`config.mk`:
```
export PLATFORM = ihp-sg13g2
export DESIGN_NAME = exe_div_unit
export DESIGN_NICKNAME = d
export VERILOG_FILES = /design/src/rtl/exe_div_unit.sv
export SDC_FILE = /design/constraint.sdc
export NUM_CORES = 1
export LEC_CHECK = 0
export BUFFER_PORTS_ARGS = -buffer_cell sg13g2_buf_2
export CAP_MARGIN = 5
export CORE_MARGIN = 35
export CORE_UTILIZATION = 55
export DETAILED_ROUTE_END_ITERATION = 10
export GPL_TIMING_DRIVEN = 1
export HOLD_SLACK_MARGIN = 0.15
export MAX_ROUTING_LAYER = Metal4
export PLACE_DENSITY = 0.82
export SLEW_MARGIN = 20
export SYNTH_ARGS = -nofsm -noshare
export SYNTH_HDL_FRONTEND = slang
export SYNTH_SLANG_ARGS = --single-unit
```
`constraint.sdc`:
```
create_clock -name cpu_clk_50M -period 3.2 [get_ports cpu_clk_50M]
set_input_delay 0.16 -clock cpu_clk_50M [delete_from_list [all_inputs] [get_ports cpu_clk_50M]]
set_output_delay 0.16 -clock cpu_clk_50M [all_outputs]
set_load 0.01 [all_outputs]
```
`src/rtl/exe_div_unit.sv`:
```
// Iterative radix-2 restoring divider (DIV/DIVU) returning {remainder, quotient} as HI/LO.
// Optional macro DIV_EARLY_TERM_EN: finish immediately when |divisor| > |dividend|.
module exe_div_unit #(
    parameter int DATA_W = 32,
    parameter int CNT_W  = 6
) (
    input  logic                  cpu_clk_50M,
    input  logic                  cpu_rst,
    input  logic                  div_start,
    input  logic                  div_signed,
    input  logic [DATA_W-1:0]     div_opdata1,
    input  logic [DATA_W-1:0]     div_opdata2,
    input  logic                  div_cancel,
    output logic                  div_stall,
    output logic                  div_ready,
    output logic [2*DATA_W-1:0]   div_hilo
);

    typedef enum logic [1:0] {
        S_IDLE = 2'd0,
        S_CALC = 2'd1,
        S_DONE = 2'd2
    } state_t;

    state_t                state_q, state_d;
    logic [CNT_W-1:0]      cnt_q, cnt_d;
    logic [DATA_W-1:0]     rem_q, rem_d;
    logic [DATA_W-1:0]     quo_q, quo_d;
    logic [DATA_W-1:0]     dvs_q, dvs_d;
    logic                  q_neg_q, q_neg_d;
    logic                  r_neg_q, r_neg_d;
    logic [2*DATA_W-1:0]   hilo_q, hilo_d;

    logic                  a_neg, b_neg;
    logic [DATA_W-1:0]     a_mag, b_mag;
    logic [DATA_W:0]       r_shift, r_diff;
    logic                  r_ge;
    logic [DATA_W-1:0]     rem_nx, quo_nx;
    logic                  accept;

    assign a_neg = div_signed & div_opdata1[DATA_W-1];
    assign b_neg = div_signed & div_opdata2[DATA_W-1];
    assign a_mag = a_neg ? (~div_opdata1 + DATA_W'(1)) : div_opdata1;
    assign b_mag = b_neg ? (~div_opdata2 + DATA_W'(1)) : div_opdata2;

    // quo_q doubles as the dividend shift register: its MSB feeds the partial remainder
    assign r_shift = {rem_q, quo_q[DATA_W-1]};
    assign r_diff  = r_shift - {1'b0, dvs_q};
    assign r_ge    = (r_shift >= {1'b0, dvs_q});
    assign rem_nx  = r_ge ? r_diff[DATA_W-1:0] : r_shift[DATA_W-1:0];
    assign quo_nx  = {quo_q[DATA_W-2:0], r_ge};

    assign accept  = (state_q == S_IDLE) & div_start & ~div_cancel;

    always_ff @(posedge cpu_clk_50M or posedge cpu_rst) begin
        if (cpu_rst) begin
            state_q <= S_IDLE;
            cnt_q   <= '0;
            rem_q   <= '0;
            quo_q   <= '0;
            dvs_q   <= '0;
            q_neg_q <= 1'b0;
            r_neg_q <= 1'b0;
            hilo_q  <= '0;
        end else begin
            state_q <= state_d;
            cnt_q   <= cnt_d;
            rem_q   <= rem_d;
            quo_q   <= quo_d;
            dvs_q   <= dvs_d;
            q_neg_q <= q_neg_d;
            r_neg_q <= r_neg_d;
            hilo_q  <= hilo_d;
        end
    end

    always_comb begin
        state_d = state_q;
        cnt_d   = cnt_q;
        rem_d   = rem_q;
        quo_d   = quo_q;
        dvs_d   = dvs_q;
        q_neg_d = q_neg_q;
        r_neg_d = r_neg_q;
        hilo_d  = hilo_q;
        case (state_q)
            S_IDLE: begin
                if (accept) begin
                    q_neg_d = a_neg ^ b_neg;
                    r_neg_d = a_neg;
                    dvs_d   = b_mag;
                    quo_d   = a_mag;
                    rem_d   = '0;
                    cnt_d   = '0;
                    if (div_opdata2 == '0) begin
                        state_d = S_DONE;
                        hilo_d  = {div_opdata1, {DATA_W{1'b1}}};
                    end
`ifdef DIV_EARLY_TERM_EN
                    else if (b_mag > a_mag) begin
                        state_d = S_DONE;
                        hilo_d  = {div_opdata1, {DATA_W{1'b0}}};
                    end
`endif
                    else begin
                        state_d = S_CALC;
                    end
                end
            end
            S_CALC: begin
                if (div_cancel) begin
                    state_d = S_IDLE;
                end else begin
                    rem_d = rem_nx;
                    quo_d = quo_nx;
                    cnt_d = cnt_q + CNT_W'(1);
                    // result is registered on the way into DONE so it is valid with div_ready
                    if (cnt_q == CNT_W'(DATA_W - 1)) begin
                        state_d = S_DONE;
                        hilo_d  = {(r_neg_q ? (~rem_nx + DATA_W'(1)) : rem_nx),
                                   (q_neg_q ? (~quo_nx + DATA_W'(1)) : quo_nx)};
                    end
                end
            end
            S_DONE: begin
                state_d = S_IDLE;
            end
            default: begin
                state_d = S_IDLE;
            end
        endcase
    end

    assign div_stall = ~cpu_rst & (accept | (state_q == S_CALC));
    assign div_ready = (state_q == S_DONE);
    assign div_hilo  = hilo_q;

endmodule

```
# Word-level counts from Yosys, hierarchy flattened
# Index checks and enable logic that the tools add are counted.
# word_totals
register_bits,170
latch_bits,0
ramBits,0
romBits,0
input_bits,69
output_inout_bits,66
elab_cells,67
memories,0
# classes
addsub,6
multipliers,0
div_mod_pow,0
n_lt_le_gt_ge,1
eq_ne,8
n_shift,0
mux,24
bitwise_logic,13
reduce_logical,7
# ops
operator,n
2-to-1 mux 32 bit,9
2-to-1 mux 64 bit,4
"adder 32 x 1 -> 32 bit, second input constant",4
NOT 32 bit,4
one-hot mux 32 bit (2 select lines),2
one-hot mux 64 bit (2 select lines),1
>= comparator 33 x 32 -> 1 bit,1
zero test 32 bit,1
subtractor 32 bit,1
2-to-1 mux 6 bit,2
one-hot mux 6 bit (2 select lines),1
2-to-1 mux 2 bit,4
"adder 6 x 1 -> 6 bit, second input constant",1
"== test 6 x 5 -> 1 bit, second input constant",1
"inequality test 2 bit, second input constant",3
bitwise AND 1 bit,5
AND reduction 5 bit,1
one-hot mux 2 bit (2 select lines),1
AND reduction 2 bit,2
"inequality test 3 bit, second input constant",1
AND reduction 3 bit,1
"== test 2 x 1 -> 1 bit, second input constant",1
"== test 2 bit, second input constant",1
zero test 2 bit,1
5 further kinds,6

# Longest topological paths before layout
# Gate-level depths: netlist (run 1).
# logic_depth
word_depth,8
ltp_mapped,25
depth_no_buf,17

# Worst setup path before layout (run 1)
# Ideal clock, no wire load.
# synth_timing
kind,register to register
start,reg rem_q[9]
end,reg hilo_q[62] (netlist: div_hilo[62])
setup_ps,122
arrival_ps,2738
required_time_ps,3078
setup_slack_ps,340
stages_incl_launch_ff,25
n_path_buf,9
synth_period_minus_slack_ps,2860
cell_sequence,dfrbpq_1 -> buf_8 -> nand2b_2 -> buf_8 -> nand4_1 -> nor4_2 -> and2_1 -> buf_8 -> a221oi_1 -> buf_4 -> a21oi_2 -> buf_8 -> nor2_2 -> buf_8 -> a221oi_1 -> buf_4 -> nand4_1 -> buf_4 -> nor4_2 -> and4_1 -> buf_8 -> nand3_1 -> o21ai_1 -> xnor2_1 -> o21ai_1
# synth_via
elab_chain_cells,8
elab_cells_between_ends,9
cone_classes,2 x add/sub; 1 x order compare; 5 x mux; 1 x bitwise
# synth_lines
element,line_no,text
from (decl),27,"logic [DATA_W-1:0] rem_q, rem_d;"
from (signal assigned),68,rem_q <= rem_d;
subtractor 32 bit or >= comparator 33 x 32 -> 1 bit (tied branches),"48, 49",
2-to-1 mux 32 bit (*),50,assign rem_nx = r_ge ? r_diff[DATA_W-1:0] : r_shift[DATA_W-1:0];
NOT 32 bit,120,"hilo_d = {(r_neg_q ? (~rem_nx + DATA_W'(1)) : rem_nx),"
adder 32 x 1 -> 32 bit,120,
2-to-1 mux 32 bit (*),120,
2-to-1 mux 64 bit (*),118,if (cnt_q == CNT_W'(DATA_W - 1)) begin
2-to-1 mux 64 bit (*),111,if (div_cancel) begin
one-hot mux 64 bit (2 select lines) (*),86,case (state_q)
to (signal assigned),73,hilo_q <= hilo_d;
to (decl),32,"logic [2*DATA_W-1:0] hilo_q, hilo_d;"
# Mark *: on every way between the ends. The rest lies on a longest branch, timed or not. The select of a mux whose other input is x is not followed.
# A chain may end at the register's enable or synchronous reset.

# Worst setup path after layout (run 1)
# layout_timing
start,reg rem_q[15]
end,reg hilo_q[47] (netlist: div_hilo[47])
# layout_via
elab_chain_cells,8
# layout_lines
element,line_no,text
>= comparator 33 x 32 -> 1 bit (*),49,"assign r_ge = (r_shift >= {1'b0, dvs_q});"
2-to-1 mux 32 bit (*),50,
NOT 32 bit,120,
adder 32 x 1 -> 32 bit,120,
2-to-1 mux 32 bit (*),120,
2-to-1 mux 64 bit (*),118,
2-to-1 mux 64 bit (*),111,
one-hot mux 64 bit (2 select lines) (*),86,
# Marked as above.

==> results.yml, run 1 <==
timing:
  max_freq_mhz: 326.7
  tightest_slew_ns: 0.3385
  drv_fanout: 1
  setup_ws_ns: 0.1391
  tns_ns: 0
  skew_ns: 0.01617
  slew-limit-headroom_pct: 86.50
  period_minus_slack_ns: 3.061
  slew_viol_final: 0
  hold_viol_final: 0
  setup_viol: 0
  fin_crit_sh_pct: 95.65
clocking:
  cts_buffer_depth: 3
  cts.clk_slew.worst_paths_ns: 0.03
  cts_tree: "built"
  cts_sinks: 170
  clkLatencyLatePin_ns: 0.38
  cts-root-buf: "buf_8"
  h-tree-depth: 5
  cts_made_buffers: 49
worst_hold_path:
  min-delay-start: "div_opdata2[3]"
  hp-class: "in2reg"
placed_design:
  placed_area_sq_um: 24510
  io_buffers: 134
  dp_cells: 1872
  dp_hpwl_microns: 44230
  dpl_worst_slack_ns: -0.1657
  gp_congestion: 0.6653
die:
  start_util_pct: 56.59
  core_area_sq_um: 42720
  ios: 135
  die_h_microns: 279.7
  num_tap_cells: 0
  die_w_microns: 279.7
  dieArea_sq_um: 78210
  rows: 54
drt:
  routed-via-count: 13490
  remaining_drc_errors: 0
  wl_metal2_microns: 29140
  finalWirelength_microns: 57960
  ant_nets: 0
  wl_metal4_microns: 4724
  drtIter0Drc: 1102
  via_per_inst: 6.653
  routedWlPerCell_microns: 28.59
  firstDrtPassIters: 5
  routed-wl-metal3_microns: 24100
synthesis:
  synth_flop_cell: "dfrbpq_1"
  syn-cell-area_sq_um: 24180
  yosysSeqAreaShare_pct: 34.45
  synth_area_leaders: "dfrbpq_1 (34%), o21ai_1 (7.8%), xnor2_1 (5.9%)"
  postSynthCellCount: 1789
  synth_area_leader_cell: "dfrbpq_1"
  syn_avg_cell_area_sq_um: 13.51
  ys_seq_elements: 170
  syn_nets: 1858
  synth.top_cell.area_share_pct: 34.45
  ys_types: 37
  ys_warn_count: 1
setup_path:
  crit_fanout: 6
  cp-startpoint: "rem_q[15]$_DFFE_PP0P_"
  cp-start-kind: "register"
  reg2reg_slack_ns: 0.14
  crit_path_cell_trace: "nor2b_1, a221oi_1, o21ai_1, a221oi_1, or2_1, a22oi_1, mux2_1, a221oi_1, buf_2, nand4_1, buf_2, nor4_2, buf_1, and2_1, nor2_1, xnor2_1, mux2_1, mux2_1"
  end_kind: "register"
  slowest_stage: "dfrbpq_1"
  crit_type: "reg2reg"
  max_stage_delay_ns: 0.27
  cp.required_ns: 3.46
  cp.arrival_ns: 3.32
  timing.rr.start: "rem_q[15]$_DFFE_PP0P_"
layout:
  drive_gt1_share_pct: 11.20
  fin_area_sq_um: 27560
  fin_cells: 2027
  syn_to_final_growth_pct: 14.01
  insertedDiodeCount: 0
  layout_common_cells: "o21ai_1 (208), buf_1 (186), nand2_1 (175), dfrbpq_1 (170), a21oi_1 (156)"
  finalNetCount: 2088
  final_common_cell: "o21ai_1"
run:
  maxCapViolations: 0
global_route:
  grt_pass1_wl_microns: 87860
  overflow: 0
  grt_max_degree: 17
  grt_pass1_vias: 12650
  antenna_found_initial: 0
  grt_util_all_layers_pct: 13.04
outcome:
  violations: "max-fanout violations"
  status: "finished with violations"
power:
  irDropWorstVdd_mv: 7.455
  p_total_mw: 11.77
  p_leak_nw: 1148
  power.density_nw_per_um2: 427.2
## final timing paths
kind / endpoint / depth (start not counted)
min: dvs_q[4]$_DFFE_PP0P_ / 5
max reg2reg: div_hilo[47]$_DFFE_PP0P_ / 18
max: div_hilo[47]$_DFFE_PP0P_ / 18
max in group asynchronous: quo_q[3]$_DFFE_PP0P_ / 7
min reg2reg: div_hilo[32]$_DFFE_PP0P_ / 2
min in group asynchronous: quo_q[21]$_DFFE_PP0P_ / 3
## what timing repair did
action / 4_1_cts / 5_1_grt
setup buffers: 0 / 15
endpoints found under the hold margin: 97 / 0
endpoints found under the setup margin: 0 / 64
hold buffers: 81 / 0
gates resized for setup: 0 / 8
## state kept, by name, summed over array words and instances, names as in the netlist
signal    flops
div_hilo     64
dvs_q        32
quo_q        32
rem_q        32
cnt_q         6
state_q       2
q_neg_q       1
r_neg_q       1
## cells by family after synthesis
logic type      count (synthesis)  synth area share [%]
mux                            12                0.9007
simple gates                  649                 23.91
buf+inv                       318                 11.26
compound gates                470                 19.27
xor+xnor                      170                 10.21
flops                         170                 34.45
## critical path, delay by kind of cell, from the launching register on
family	cells	cell delay, ns
buffers and inverters	3	0.41
and+or+nand+nor	6	0.87
AOI/OAI and AO/OA	5	0.79
muxes	3	0.50
xor gates and xnor gates	1	0.13
DFF	1	0.27
## cells in the mapped netlist (all sizes together), types with 21 or more instances
cell type and instances:
o21ai 208, or2 24, nor4 22, nand4 21, a22oi 24, nor2b 44, xor2 72, nand2 179
xnor2 98, nand3 36, nor2 140, a21o 53, nor3 44, dfrbpq 170, inv 82, and2 23
a21oi 159, buf 236, nand2b 55, a221oi 26
## power breakdown
group | total [mW] | internal [mW] | switching (mW)
sequential | 4.45 | 3.93 | 0.526
combinational | 5.07 | 2.12 | 2.96
clock | 2.25 | 1.49 | 0.753
total | 11.8 | 7.54 | 4.24
## final cells by class
cell class	count	area, sq um
Fill cell	2091	15160
Sequential cell	170	8328
Clock buffer	49	1504
Clock inverter	10	54.43
Timing Repair Buffer	415	4070
Multi-Input combinational cell	1301	13150
Inverter	82	453.6
## per-layer routing
layer	up-vias	part of all wire, %	track usage, %
Metal4	0	8.2	0.6311
Metal3	748	42	13.82
Metal2	6187	50	24.48
Metal5	-	0	-
Metal1	6551	-	-
## stage by stage
stage | util (%) | hold slack (ns)
after floorplan | - | 0.2711
after global placement | 57.37 | 0.2738
after detailed placement | 57.37 | 0.2830
after CTS | 64.11 | 0.1598
after global routing | 64.52 | 0.1991
final | 64.52 | 0.1745
No activity file was read; power rests on OpenSTA's default activity.
==> run 2, diff against run 1 <==
PLACE_DENSITY = 0.79   (was 0.82)
==> results.yml, run 2 (synthesis results as in run 1) <==
layout:
  fin_area_sq_um: 27740
  layout_common_cells: "o21ai_1 (208), buf_1 (199), nand2_1 (175), dfrbpq_1 (167), a21oi_1 (155)"
  largest_reg_flops: 64
  final_common_cell: "o21ai_1"
  finalNetCount: 2108
  drive_gt1_share_pct: 11.87
  syn_to_final_growth_pct: 14.74
  insertedDiodeCount: 0
setup_path:
  max_stage_delay_ns: 0.25
  crit_type: "reg2reg"
  path_buf_inv: 3
  crit_path_cell_trace: "nand2b_1, nand4_1, nor3_1, a221oi_1, buf_1, or2_1, a21o_2, a22oi_1, xnor2_1, nand4_1, buf_2, nor4_2, buf_2, and4_2, and2_1, a21oi_1, or4_1, nand4_1"
  end_kind: "register"
  cp.required_ns: 3.44
  cp-start-kind: "register"
  crit_family: "simple AND/OR/NAND/NOR gates"
  crit_fanout: 7
  slowest_stage: "dfrbpq_1"
  cp.arrival_ns: 3.29
  crit_top_cell: "nand4_1"
drt:
  drtIter0Drc: 897
  firstDrtPassIters: 4
  via_per_inst: 6.495
  routed-via-count: 13300
  ant_nets: 0
  wl_metal4_microns: 4311
  remaining_drc_errors: 0
  routedWlPerCell_microns: 28.19
  routed-wl-metal3_microns: 24110
  finalWirelength_microns: 57710
  topRoutingLayerUsed: "Metal4"
  wl_metal2_microns: 29290
timing:
  slew-limit-headroom_pct: 83.84
  hold_viol_final: 0
  slew_viol_final: 0
  drv_fanout: 1
  max_freq_mhz: 327.3
  tightest_slew_ns: 0.4052
  setup_viol: 0
  period_minus_slack_ns: 3.055
  fin_crit_sh_pct: 95.47
  skew_ns: 0.01260
placed_design:
  io_buffers: 134
  gp_congestion: 0.6555
  placed_area_sq_um: 24580
  dp_hpwl_microns: 44200
global_route:
  overflow: 0
  grt_pass1_vias: 12710
  grt_util_all_layers_pct: 12.96
  grt_pass1_wl_microns: 87160
  grt_max_degree: 17
  antenna_found_initial: 0
run:
  maxCapViolations: 0
die:
  start_util_pct: 56.59
  ios: 135
  rows: 54
  dieArea_sq_um: 78210
  num_tap_cells: 0
  core_area_sq_um: 42720
  die_w_microns: 279.7
  die_h_microns: 279.7
clocking:
  cts_tree: "built"
  clkLatencyLatePin_ns: 0.38
  cts_buffer_depth: 3
  cts-root-buf: "buf_8"
  cts.clk_slew.worst_paths_ns: 0.03
  cts_made_buffers: 49
  h-tree-depth: 5
  cts_sinks: 170
power:
  power.density_nw_per_um2: 427.5
  p_leak_nw: 1121
  irDropWorstVdd_mv: 11.48
  p_total_mw: 11.86
worst_hold_path:
  hp-class: "in2reg"
outcome:
  status: "finished with violations"
  violations: "max-fanout violations"
[run 2: repair_timing]
action                                  4_1_cts  5_1_grt
hold buffers                                 82        0
setup buffers                                 0       24
endpoints found under the hold margin       100        0
gates resized for setup                       0       22
endpoints found under the setup margin        0       68
[run 2: power breakdown]
part           switching (mW)  internal [mW]
Clock                   0.744           1.49
Sequential              0.510           3.93
Combinational            3.00           2.18
Total                    4.25           7.60
[run 2: area by class of cell]
| type | instances | area (sq um) |
|---|---|---|
| Clock buffer | 49 | 1504 |
| Inverter | 82 | 455.4 |
| Fill cell | 2166 | 14980 |
| Timing Repair Buffer | 435 | 4220 |
| Sequential cell | 170 | 8334 |
| Multi-Input combinational cell | 1301 | 13170 |
| Clock inverter | 10 | 54.43 |
[run 2: path summary, 6_finish.rpt]
path	startpoint	end	slack (ns)	cells after the start
max in group asynchronous	cpu_rst	dvs_q[18]$_DFFE_PP0P_	1.75	7
min in group asynchronous	cpu_rst	div_hilo[45]$_DFFE_PP0P_	0.44	3
worst min-delay path	div_opdata2[2]	dvs_q[3]$_DFFE_PP0P_	0.16	5
worst min register to register	div_hilo[34]$_DFFE_PP0P_	div_hilo[34]$_DFFE_PP0P_	0.29	2
worst max-delay path	dvs_q[22]$_DFFE_PP0P_	div_hilo[57]$_DFFE_PP0P_	0.14	18
worst max register to register	dvs_q[22]$_DFFE_PP0P_	div_hilo[57]$_DFFE_PP0P_	0.14	18
[run 2: metrics by stage]
| stage | hold slack [ns] | util (%) | std cells | TNS [ns] | setup slack, ns |
|---|---|---|---|---|---|
| after floorplan | 0.2711 | - | 1789 | 0 | 0.3401 |
| after global placement | 0.2720 | 57.53 | 1882 | 0 | 0.02845 |
| after detailed placement | 0.2797 | 57.53 | 1882 | -0.4377 | -0.04947 |
| after CTS | 0.1566 | 64.32 | 2023 | 0 | 0.01665 |
| after global routing | 0.1797 | 64.93 | 2047 | -0.6070 | -0.09526 |
| final | 0.1619 | 64.93 | 2047 | 0 | 0.1449 |
[run 2: routing by layer]
layer	vias to the layer above	GRT usage, %
Metal1	6600	-
Metal2	6081	23.77
Metal3	615	13.97
Metal4	0	0.8946
Metal5	-	-
[run 2: worst register-to-register path, stage delays in order, from the launching register on]
cell and delay [ns]:
dfrbpq_1 0.25, nand2b_1 0.12, nand4_1 0.24, nor3_1 0.18
a221oi_1 0.16, buf_1 0.10, or2_1 0.12, a21o_2 0.21
a22oi_1 0.16, xnor2_1 0.17, nand4_1 0.12, buf_2 0.12
nor4_2 0.12, buf_2 0.12, and4_2 0.22, and2_1 0.12
a21oi_1 0.11, or4_1 0.20, nand4_1 0.06
==> run 3, diff against run 2 <==
CORE_UTILIZATION = 40   (was 55)
PLACE_DENSITY = not set   (was 0.79)
clock period = 3.5 ns   (was 3.2 ns; I/O delays follow)
==> results.yml, run 3 (synthesis results as in run 1) <==
outcome:
  status: "finished with violations"
  violations: "max-fanout violations"
setup_path:
  end_kind: "register"
  cp.arrival_ns: 3.47
  slowest_stage: "and4_1"
  crit_family: "simple AND/OR/NAND/NOR gates"
  crit_path_cell_trace: "inv_1, a21o_1, nor4_2, a221oi_1, buf_1, or2_1, a21o_2, a22oi_1, xnor2_1, nand4_1, nor4_2, and4_1, nand3_1, o21ai_1, xnor2_1, o21ai_1"
  reg2reg_slack_ns: 0.27
  path_buf_inv: 2
  max_stage_delay_ns: 0.30
  crit_type: "reg2reg"
  cp-start-kind: "register"
  crit_fanout: 6
  cp.required_ns: 3.74
global_route:
  metal4_usage_pct: 0.2265
  grt_pass1_wl_microns: 86250
  top_usage_layer: "Metal2"
  grt_pass1_vias: 12660
  antenna_found_initial: 0
  grt_max_degree: 17
  grt_util_all_layers_pct: 10.09
  overflow: 0
  grtUsagemetal2_pct: 17.13
  gr-usage-metal3_pct: 12.36
drt:
  routedWlPerCell_microns: 28.87
  routed-via-count: 12770
  drtIter0Drc: 820
  via_per_inst: 6.431
  finalWirelength_microns: 57300
  remaining_drc_errors: 0
  ant_nets: 0
  firstDrtPassIters: 5
layout:
  finalNetCount: 2046
  largest_reg_flops: 64
  layout_common_cells: "o21ai_1 (208), nand2_1 (176), dfrbpq_1 (170), a21oi_1 (156), buf_1 (151)"
  nFillCells: 3589
  final_util_pct: 45.66
  fin_cells: 1985
  final_common_cell: "o21ai_1"
  insertedDiodeCount: 0
  drive_gt1_share_pct: 11.03
  syn_to_final_growth_pct: 12.29
placed_design:
  dp_cells: 1844
  dp_hpwl_microns: 46130
  io_buffers: 134
  gp_congestion: 0.6649
power:
  power.density_nw_per_um2: 390.5
  irDropWorstVdd_mv: 6.114
  p_leak_nw: 2182
clocking:
  clkLatencyLatePin_ns: 0.38
  cts_buffer_depth: 3
  cts-root-buf: "buf_8"
  cts.clk_slew.worst_paths_ns: 0.03
  h-tree-depth: 5
  cts_tree: "built"
  cts_made_buffers: 49
  cts_sinks: 170
timing:
  tightest_slew_ns: 0.4656
  skew_ns: 0.008532
  slew_viol_final: 0
  tns_ns: 0
  setup_viol: 0
  period_minus_slack_ns: 3.226
  drv_fanout: 1
  hold_viol_final: 0
  slew-limit-headroom_pct: 81.43
  max_freq_mhz: 310.0
  fin_crit_sh_pct: 92.17
die:
  num_tap_cells: 0
  ios: 135
  core_area_sq_um: 59450
  dieArea_sq_um: 99750
  die_w_microns: 315.8
  rows: 64
  start_util_pct: 40.66
  die_h_microns: 315.8
run:
  maxCapViolations: 0
worst_hold_path:
  hp-class: "in2reg"
[run 3: worst reg2reg max path: stages, from the launching register on]
cell and delay, ns:
dfrbpq_1 0.27, inv_1 0.14, a21o_1 0.17, nor4_2 0.24
a221oi_1 0.18, buf_1 0.16, or2_1 0.18, a21o_2 0.19
a22oi_1 0.18, xnor2_1 0.20, nand4_1 0.19, nor4_2 0.23
and4_1 0.30, nand3_1 0.15, o21ai_1 0.13, xnor2_1 0.11
o21ai_1 0.09
[run 3: final timing paths]
check,from,endpoint,cells after the start
worst max register to register,rem_q[15]$_DFFE_PP0P_,div_hilo[62]$_DFFE_PP0P_,16
worst min-delay path,div_opdata1[0],quo_q[0]$_DFFE_PP0P_,4
min in group asynchronous,cpu_rst,div_hilo[7]$_DFFE_PP0P_,2
worst max-delay path,rem_q[15]$_DFFE_PP0P_,div_hilo[62]$_DFFE_PP0P_,16
worst min register to register,div_hilo[32]$_DFFE_PP0P_,div_hilo[32]$_DFFE_PP0P_,2
max in group asynchronous,cpu_rst,dvs_q[18]$_DFFE_PP0P_,7
[run 3: power by group]
group	switching (mW)	total (mW)	internal (mW)
registers	0.489	4.08	3.59
clock network	0.665	2.03	1.36
logic	2.65	4.49	1.83
[run 3: timing repair]
item	4_1_cts	5_1_grt
resized for setup	0	1
setup buffers	0	4
endpoints found under the setup margin	0	25
hold buffers	78	0
endpoints found under the hold margin	96	0
[run 3: through the flow]
step           hold slack [ns]  setup WS, ns  instance area, sq um  total power [mW]
2_1_floorplan           0.2711        0.2272                 24180             7.389
6_report                0.2029        0.2740                 27150             10.60
3_5_place_dp            0.2918        0.2081                 24270             8.455
5_1_grt                 0.1805     -0.005956                 27150             11.21
4_1_cts                 0.1557        0.1637                 27100             10.58
3_3_place_gp            0.2738        0.2959                 24270             8.382
[run 3: layout make-up]
type	count	area (sq um)	share of cell area (%)
clock buffer	49	1504	5.541
multi-input combinational	1301	13140	48.39
clock inverter	10	54.43	0.2005
sequential	170	8328	30.68
timing repair buffer	373	3676	13.54
inverter	82	448.2	1.651
[run 3: per-layer routing]
metal	wire length, microns	share of wire, %
Metal2	28010	49
Metal3	26870	47
Metal4	2424	4.2
Metal5	0	0
